File: src/rtl/fifo_defs.sv
// Shared operand-FIFO sizing constants, also used by the accumulator.
package fifo_defs;

   localparam int unsigned FIFO_WIDTH = 8;
   localparam int unsigned FIFO_DEPTH = 4;
   localparam int unsigned FIFO_PTR_W = $clog2(FIFO_DEPTH);
   localparam int unsigned FIFO_CNT_W = FIFO_PTR_W + 1;

   typedef logic [FIFO_WIDTH-1:0] fifo_word_t;

endpackage : fifo_defs

File: src/rtl/fifo_mem.sv
// DEPTH x WIDTH flip-flop storage: one synchronous write port, one asynchronous read port.
module fifo_mem
   import fifo_defs::*;
#(
   parameter int unsigned WIDTH  = FIFO_WIDTH,
   parameter int unsigned DEPTH  = FIFO_DEPTH,
   parameter int unsigned ADDR_W = $clog2(DEPTH)
) (
   input  logic              clk,
   input  logic              rst_n,
   input  logic              we,
   input  logic [ADDR_W-1:0] waddr,
   input  logic [WIDTH-1:0]  wdata,
   input  logic [ADDR_W-1:0] raddr,
   output logic [WIDTH-1:0]  rdata
);

   logic [WIDTH-1:0] mem [DEPTH];

   // Write port; contents cleared on reset so stale words never reappear.
   always_ff @(posedge clk or negedge rst_n) begin
      if (!rst_n) begin
         for (int i = 0; i < int'(DEPTH); i++) begin
            mem[i] <= '0;
         end
      end else if (we) begin
         mem[waddr] <= wdata;
      end
   end

   // Asynchronous read of the addressed entry (first-word fall-through).
   always_comb begin
      rdata = mem[raddr];
   end

endmodule : fifo_mem

File: src/rtl/operand_fifo8.sv
// First-word fall-through operand FIFO feeding the accumulator A operand.
module operand_fifo8
   import fifo_defs::*;
#(
   parameter int unsigned WIDTH = FIFO_WIDTH,
   parameter int unsigned DEPTH = FIFO_DEPTH
) (
   input  logic                     clk,
   input  logic                     rst,
   input  logic                     wr_en,
   input  logic [WIDTH-1:0]         wr_data,
   output logic                     full,
   input  logic                     rd_en,
   output logic [WIDTH-1:0]         rd_data,
   output logic                     empty,
   output logic [$clog2(DEPTH):0]   count,
   output logic                     overflow,
   output logic                     underflow
);

   localparam int unsigned PTR_W = $clog2(DEPTH);
   localparam int unsigned CNT_W = PTR_W + 1;

   logic [PTR_W-1:0] wptr;
   logic [PTR_W-1:0] rptr;
   logic [CNT_W-1:0] cnt;
   logic [WIDTH-1:0] head_c;
   logic             wr_ok_c;
   logic             rd_ok_c;

   // Accept decisions; a write on full is allowed only when the head leaves the same cycle.
   always_comb begin
      wr_ok_c = wr_en && (!full || rd_en);
      rd_ok_c = rd_en && !empty;
   end

   // Pointers, occupancy and sticky error flags.
   always_ff @(posedge clk or negedge rst) begin
      if (!rst) begin
         wptr      <= '0;
         rptr      <= '0;
         cnt       <= '0;
         overflow  <= 1'b0;
         underflow <= 1'b0;
      end else begin
         if (wr_ok_c) begin
            wptr <= wptr + PTR_W'(1);
         end
         if (rd_ok_c) begin
            rptr <= rptr + PTR_W'(1);
         end
         case ({wr_ok_c, rd_ok_c})
            2'b10:   cnt <= cnt + CNT_W'(1);
            2'b01:   cnt <= cnt - CNT_W'(1);
            default: cnt <= cnt;
         endcase
         if (wr_en && !wr_ok_c) begin
            overflow <= 1'b1;
         end
         if (rd_en && !rd_ok_c) begin
            underflow <= 1'b1;
         end
      end
   end

   fifo_mem #(
      .WIDTH  (WIDTH),
      .DEPTH  (DEPTH),
      .ADDR_W (PTR_W)
   ) u_mem (
      .clk   (clk),
      .rst_n (rst),
      .we    (wr_ok_c),
      .waddr (wptr),
      .wdata (wr_data),
      .raddr (rptr),
      .rdata (head_c)
   );

   // Status and head word derive only from registered state; a starved reader sees zero.
   always_comb begin
      count   = cnt;
      full    = (cnt == CNT_W'(DEPTH));
      empty   = (cnt == '0);
      rd_data = empty ? '0 : head_c;
   end

endmodule : operand_fifo8

File: config.mk
export PLATFORM = asap7
export DESIGN_NAME = operand_fifo8
export DESIGN_NICKNAME = d
export VERILOG_FILES = /design/src/rtl/fifo_defs.sv /design/src/rtl/fifo_mem.sv /design/src/rtl/operand_fifo8.sv
export SDC_FILE = /design/constraint.sdc
export NUM_CORES = 1
export LEC_CHECK = 0
export ABC_AREA = 1
export BUFFER_PORTS_ARGS = -buffer_cell BUFx3_ASAP7_75t_R
export CAP_MARGIN = 15
export CORE_MARGIN = 1
export CORE_UTILIZATION = 35
export CORNER = BC
export DETAILED_ROUTE_END_ITERATION = 7
export PLACE_DENSITY = 0.52
export SLEW_MARGIN = 20
export SYNTH_ARGS = -nofsm -noshare
export SYNTH_HDL_FRONTEND = slang
export SYNTH_SLANG_ARGS = --single-unit
File: constraint.sdc
# times in ps, capacitances in fF
create_clock -name clk -period 245 [get_ports clk]
set_clock_uncertainty 10 [all_clocks]
set_input_delay 12.25 -clock clk [delete_from_list [all_inputs] [get_ports clk]]
set_output_delay 12.25 -clock clk [all_outputs]
set_load 5 [all_outputs]
==> results of run 1 <==
## what timing repair did
action | CTS | global route
endpoints found under the setup margin | 0 | 2
setup buffers | 0 | 0
hold buffers | 24 | 2
resized for setup | 0 | 1
endpoints found under the hold margin | 78 | 2
## per-layer routing
metal / up-vias / track usage / part of all wire
M2: 1178 / 0.137 / 0.44
M1: 810 / - / -
M5: 0 / 0.0158 / 0.026
M4: 19 / 0.0191 / 0.054
M7: - / 0 / 0
M3: 73 / 0.112 / 0.47
M6: 0 / 0 / 0
## cells by family (layout without fill, tap and decap cells)
kind of cell	after synthesis	count (layout)	synth area share
buf+inv	21	81	0.0585
other cells	1	41	0.00138
simple gates	46	46	0.144
xor+xnor	8	8	0.0406
compound gates	80	80	0.264
flops	41	41	0.491
## placed cells by master (no fill, tap or decap)
cell	n
BUFx8	1
AND2x2	1
AO21x1	34
DFFASRHQNx1	41
OR4x1	1
NAND2x2	6
TIEHIx1	41
BUFx3	34
OA21x2	1
AND3x1	2
OAI22x1	1
NAND2x1	30
AOI21x1	10
INVx1	12
NOR2x1	2
OAI21x1	34
XOR2x2	7
BUFx2	32
BUFx6f	1
INVx3	1
NOR2x2	4
XNOR2x2	1
## cell type report
class / count / area share
clock buffers: 7 / 0.0154
tie cells: 41 / 0.0451
inverters: 12 / 0.0132
flip-flops and latches: 41 / 0.390
repair buffers: 61 / 0.126
well taps: 68 / 0.0498
multi-input cells: 134 / 0.358
clock inverters: 1 / 0.00183
## registers in the layout, summed over array words and instances (netlist names)
name / count
count: 3
overflow: 1
rptr: 2
u_mem.mem: 32
underflow: 1
wptr: 2
## worst reg2reg max path: stages (launching register included)
cell,delay (ps)
DFFASRHQNx1,52
NAND2x2,22
NOR2x2,12
AOI21x1,22
BUFx3,20
AND3x1,20
BUFx3,22
NAND2x1,14
OAI21x1,6
## per-stage QoR
stage	instance area, um^2	hold WS (ps)	cells	setup slack [ps]
4_1_cts	39.6	0.660	363	7.68
2_1_floorplan	33.4	-14.7	237	21.7
3_3_place_gp	37.2	18.1	331	38.9
6_report	39.8	1.75	365	15.8
3_5_place_dp	37.2	18.3	331	37.4
5_1_grt	39.8	0.324	365	2.89
## power by group
group          switching, mW  total (mW)  internal (mW)
Combinational          0.481       0.874          0.392
Sequential             0.104       0.542          0.438
Clock                 0.0828       0.136         0.0535
## final timing paths
path | end | slack (ps) | startpoint
max | rd_data[2] | 16 | rptr[1]
min | u_mem.mem[26] | 2 | wr_data[2]
max reg2reg | u_mem.mem[26] | 32 | count[0]
min reg2reg | u_mem.mem[27] | 28 | u_mem.mem[27]
max in group asynchronous | u_mem.mem[8] | 188 | rst
min in group asynchronous | u_mem.mem[28] | 2 | rst
==> results.toml, run 1 <==
[detailed_routing]
wl_m4_um = 32
via_per_inst = 5.70
vias = 2080
m2_length_um = 261
m3WireLength_um = 279
drt-initial-drc-count = 32
detail-route-antenna-nets = 0
wl_per_cell_um = 1.61
remaining_drc_errors = 0
firstDrtPassIters = 2
totalWireLength_um = 588

[global_routing]
overflow = 0
grt_pass1_vias = 1980
grt_pass1_wl_um = 982
grt_start_max_net_pins = 42
gr-usage-all-layers = 0.0580

[floorplanning]
initial_core_util = 0.365
rows = 34
io_pins = 27
die_area_um2 = 132
chipHeight_um = 11.5
fp.dieW_um = 11.5
core-area_um2 = 86.8

[place]
port_buffers = 26
gp_congestion = 0.510
hpwl_um = 397

[layout]
antenna-diode-count = 0
area_growth_pct = 25.8
layout-drive-gt1-share = 0.300
seq_area_um2 = 15.5
num-fill-cells = 511
nets = 308
multi_input_area_um2 = 14.3
final_util = 0.459

[synthesis]
synth-seq-area-share = 0.491
synth-async-reset-ratio = 1.00
synthDistinctLibCells = 20
synthTopCellsByCount = "DFFASRHQNx1, AO21x1, OAI21x1"
ys.flop_type = "DFFASRHQNx1"
ys_warn_count = 1
yosysMostFrequentCell = "DFFASRHQNx1"
syn_area_um2 = 31.6
avgSynthCellArea_um2 = 0.161
ys_top_cells_by_area = "DFFASRHQNx1, OAI21x1, AO21x1"
netlist.area_leader.share = 0.491
ys_seq_elements = 41
postSynthCellCount = 197
synth_top_area_cell = "DFFASRHQNx1"

[critical_path]
crit_path_top_delay_cell = "DFFASRHQNx1"
crit_chain = "INVx1 > AO21x1 > AO21x1 > AOI21x1 > BUFx3"
path_delay_family = "buffers and inverters"
critical_path_class = "flip-flop to output pin"
crit_path_start_kind = "flip-flop"
critical_path.endpoint_type = "output pin"
crit_cells = 5
cp.required_ps = 223
path_common_cell = "AO21x1"
critPathMaxFanout = 17
critPathBufInv = 2
max_stage_delay_ps = 46
arrival_ps = 207
rr_worst_depth = 8

[timing]
post-route-min-period_ps = 229
setup_tns_ps = 0
hold_violations = 0
relSlewSlack = 0.547
period_share = 0.936
report.final.slew_viol_count = 0
setup_viol = 0
rsz0062_at_grt = "false"
max_freq_mhz = 4360
worst_slew_pin_slew_ps = 145

[clocking]
path_clk_slew_ps = 28
cts_tree = "built"
clock_path_buffers = 2
clkSinkCount = 41
htree_levels = 2
cts-buffers-inserted = 5
clk_latency_ps = 39
cts_root_buf = "BUFx2"

[power]
leakagePower_nw = 18.2
ir_drop_mv = 7.80
power.density_mw_per_mm2 = 39000
power.total_mw = 1.55

[min_path]
whs_path_depth = 5
hp-class = "input pin to flip-flop"

[flow_run]
maxCapViolations = 0

[run_status]
status = "finished, final reports clean"
Note: power is estimated with default switching activity, not from simulation.
==> run 2: changes to the inputs <==
- CTS_BUF_LIST: not set -> BUFx16f_ASAP7_75t_R
==> results.toml, run 2 (synthesized netlist as in run 1, its figures left out) <==
[timing]
setup_viol = 0
hold_violations = 0
relSlewSlack = 0.684
layout_setup_ws_ps = 23.7
worst_slew_pin_slew_ps = 101
rsz0062_at_grt = "false"
report.final.slew_viol_count = 0
post-route-min-period_ps = 221
period_share = 0.903
setup_tns_ps = 0
max_freq_mhz = 4520
whs_ps = 0.560

[global_routing]
gr-usage-all-layers = 0.0596
grt_pass1_wl_um = 1000
grt_start_max_net_pins = 30
overflow = 0
grt_pass1_vias = 1938

[critical_path]
arrival_ps = 199
crit_path_start_kind = "flip-flop"
critical_path.endpoint_type = "output pin"
critical_path_class = "flip-flop to output pin"
path_delay_family = "flip-flops"
crit_path_top_delay_cell = "DFFASRHQNx1"
critPathBufInv = 2
cp.required_ps = 223
critPathMaxFanout = 10
max_stage_delay_ps = 55
crit_chain = "INVx1 > NOR2x1 > AOI21x1 > BUFx3"

[floorplanning]
io_pins = 27
rows = 34
core-area_um2 = 86.8
chipHeight_um = 11.5
initial_core_util = 0.365
die_area_um2 = 132
fp.dieW_um = 11.5

[layout]
fin_cells = 365
regMostFlops = "u_mem.mem"
largest_reg_flops = 32
final_area_um2 = 40.8
nets = 308
seq_area_um2 = 15.5
layout-drive-gt1-share = 0.293
final_util = 0.471
num-fill-cells = 501
antenna-diode-count = 0
area_growth_pct = 29.1
final_cell_mix = "DFFASRHQNx1, TIEHIx1, AO21x1, OAI21x1, BUFx3"
multi_input_area_um2 = 14.2

[place]
place_inst = 331
post-place-ws_ps = 37.4
place_area_um2 = 37.2
port_buffers = 26
gp_congestion = 0.510
hpwl_um = 397

[power]
power.total_mw = 1.71
power.density_mw_per_mm2 = 41800
clkPwrFrac = 0.172
ir_drop_mv = 8.45
p_int_mw = 1.02
pwr-share-seq = 0.320
leakagePower_nw = 19.4
switching_power_mw = 0.686
sw_frac_of_total = 0.402
power_frac_comb = 0.508

[clocking]
clk_latency_ps = 32
htree_levels = 2
cts_root_buf = "BUFx16f"
clkSinkCount = 41
cts_resized = 0
cts_tree = "built"
path_clk_slew_ps = 9
clock_path_buffers = 2
cts-buffers-inserted = 5

[flow_run]
maxCapViolations = 0

[detailed_routing]
wl_per_cell_um = 1.65
vias = 2092
drt-initial-drc-count = 22
remaining_drc_errors = 0
firstDrtPassIters = 2
detail-route-antenna-nets = 0
via_per_inst = 5.73
totalWireLength_um = 602

[min_path]
hp-class = "input pin to flip-flop"

[run_status]
status = "finished, final reports clean"
-- run 2: changes by cell type in the layout (fill, tap and decap cells not counted), sizes merged --
cell,previous run,this run
BUF,68,66
INV,13,15
-- run 2: area by class of cell --
class	instances	area share
sequential	41	0.381
tap	68	0.0486
inverter	12	0.0129
timing repair buffer	61	0.123
multi-input combinational	134	0.348
clock buffer	5	0.0393
clock inverter	3	0.00428
tie	41	0.0439
-- run 2: layer usage --
layer | vias to the layer above | wire length, um | GRT usage | part of all wire
M7 | - | 0 | 0 | 0
M6 | 0 | 0 | 0 | 0
M5 | 0 | 17 | 0.0176 | 0.028
M4 | 18 | 28 | 0.0164 | 0.047
M3 | 69 | 286 | 0.115 | 0.48
M2 | 1195 | 270 | 0.144 | 0.45
M1 | 810 | - | - | -
-- run 2: final timing paths --
check,startpoint,end,slack [ps],depth (start not counted)
worst max register to register,count[0],u_mem.mem[26],35,8
worst min-delay path,wr_data[5],u_mem.mem[21],0.6,4
worst min register to register,u_mem.mem[27],u_mem.mem[27],27,1
worst max-delay path,count[2],rd_data[2],24,4
min in group asynchronous,rst,wptr[0],6,4
max in group asynchronous,rst,u_mem.mem[15],155,5
-- run 2: power by group through the flow --
stage	Combinational, mW	Sequential [mW]	Clock, mW
after detailed placement	0.868	0.551	0
after global routing	0.908	0.554	0.306
final	0.867	0.546	0.294
after CTS	0.878	0.547	0.298
after global placement	0.865	0.551	0
after floorplan	0.684	0.551	0
-- run 2: worst reg2reg max path, stage delays in order, from the launching register on --
cell and delay (ps):
DFFASRHQNx1 48, NAND2x2 20, NOR2x2 12, AOI21x1 22, BUFx3 20, AND3x1 20
BUFx3 22, NAND2x1 14, OAI21x1 6
-- run 2: timing repair --
item                                    CTS  global route
setup buffers                             0             0
hold endpoints to repair                 76             0
endpoints found under the setup margin    0             0
hold buffers                             26             0
==> run 3: changes to the inputs <==
- RECOVER_POWER: not set -> 100
==> results.toml, run 3 (synthesized netlist as in run 1, its figures left out) <==
[timing]
rsz0062_at_grt = "false"
report.final.slew_viol_count = 0
setup_viol = 0
hold_violations = 0
whs_ps = 0.562
relSlewSlack = 0.680
worst_slew_pin_slew_ps = 102
period_share = 0.911
setup_tns_ps = 0
max_freq_mhz = 4480
post-route-min-period_ps = 223

[layout]
num-fill-cells = 509
nets = 308
area_growth_pct = 27.8
largest_reg_flops = 32
antenna-diode-count = 0
final_area_um2 = 40.4
final_cell_mix = "BUFx2, DFFASRHQNx1, TIEHIx1, AO21x1, OAI21x1"
fin_cells = 365
regMostFlops = "u_mem.mem"
layout-drive-gt1-share = 0.286
final_common_cell = "BUFx2"

[floorplanning]
fp.dieW_um = 11.5
rows = 34
io_pins = 27
chipHeight_um = 11.5
core-area_um2 = 86.8
die_area_um2 = 132
initial_core_util = 0.365

[global_routing]
grt_start_max_net_pins = 30
overflow = 0
grt_pass1_wl_um = 1000
gr-usage-all-layers = 0.0596
grt_pass1_vias = 1938

[power]
power.total_mw = 1.67
leakagePower_nw = 18.7
power_frac_comb = 0.498
ir_drop_mv = 8.43
p_int_mw = 0.990
switching_power_mw = 0.679
power.density_mw_per_mm2 = 41300
clkPwrFrac = 0.176
sw_frac_of_total = 0.407
pwr-share-seq = 0.326

[place]
place_area_um2 = 37.2
place_inst = 331
hpwl_um = 397
port_buffers = 26
gp_congestion = 0.510

[critical_path]
critical_path_class = "flip-flop to output pin"
crit_path_top_delay_cell = "DFFASRHQNx1"
crit_path_start_kind = "flip-flop"
r2r_start = "count[1]"
max_stage_delay_ps = 55
path_delay_family = "flip-flops"
cp.required_ps = 223
critPathMaxFanout = 10
crit_chain = "INVx1 > NOR2x1 > AOI21x1 > BUFx2"
critPathBufInv = 2
setup.worst_path.start = "count[2]"
critical_path.endpoint_type = "output pin"
arrival_ps = 201

[clocking]
cts_root_buf = "BUFx16f"
cts_setup_buffers = 0
clock_path_buffers = 2
clk_latency_ps = 32
htree_levels = 2
path_clk_slew_ps = 9
cts-buffers-inserted = 5
clkSinkCount = 41
cts_tree = "built"

[min_path]
hold_path.startpoint = "wr_data[5]"
hp-class = "input pin to flip-flop"

[detailed_routing]
vias = 2099
wl_per_cell_um = 1.65
firstDrtPassIters = 3
wl_m4_um = 28
via_per_inst = 5.75
detail-route-antenna-nets = 0
m2_length_um = 271
m3WireLength_um = 288
totalWireLength_um = 604
remaining_drc_errors = 0
drt-initial-drc-count = 24

[run_status]
status = "finished, final reports clean"

[flow_run]
maxCapViolations = 0
run 3: cell count changes in the layout (fill, tap and decap cells not counted):
cell / before / now
BUFx2: 26 / 46
NAND2x2: 6 / 4
BUFx3: 34 / 14
NAND2x1: 30 / 32
run 3: tightest hold or removal path: cells and delay by family:
family / cells / cell delay (ps)
AOI/OAI and AO/OA: 1 / 5
buffers and inverters: 2 / 26
and+or+nand+nor: 1 / 9
run 3: worst paths after layout:
check / to / slack (ps) / cells past startpoint
worst max-delay path: rd_data[2] / 22 / 4
worst max register to register: u_mem.mem[23] / 25 / 7
max in group asynchronous: u_mem.mem[27] / 146 / 5
worst min-delay path: u_mem.mem[21] / 0.6 / 4
min in group asynchronous: wptr[0] / 11 / 4
worst min register to register: u_mem.mem[27] / 27 / 1
run 3: cell type report:
type                       instances  area, um^2  area share
timing repair buffer              61        4.72       0.117
tie                               41        1.79      0.0444
inverter                          12       0.525      0.0130
clock buffer                       5        1.60      0.0397
multi-input combinational        134        14.1       0.348
sequential                        41        15.5       0.384
clock inverter                     3       0.175     0.00433
tap                               68        1.98      0.0490
run 3: stage by stage:
stage	setup WS [ps]	utilization
6_report	21.9	0.466
5_1_grt	12.3	0.466
4_1_cts	20.8	0.471
3_5_place_dp	37.4	0.428
3_3_place_gp	38.9	0.428
2_1_floorplan	21.7	-
run 3: power groups by stage:
stage                     registers, mW  clock network, mW  logic [mW]
after floorplan                   0.551                  0       0.684
after global placement            0.551                  0       0.865
after detailed placement          0.551                  0       0.868
after CTS                         0.547              0.298       0.878
after global routing              0.551              0.306       0.872
final                             0.543              0.294       0.831
run 3: timing repair:
| item | CTS | global route |
|---|---|---|
| gates resized for setup | 0 | 0 |
| hold buffers | 26 | 0 |
| endpoints found under the hold margin | 76 | 0 |
run 3: layer usage:
layer,part of all wire,GRT usage,vias up
M4,0.046,0.0164,18
M1,-,-,810
M7,0,0,-
M5,0.026,0.0176,0
M3,0.48,0.115,71
M6,0,0,0
M2,0.45,0.144,1200
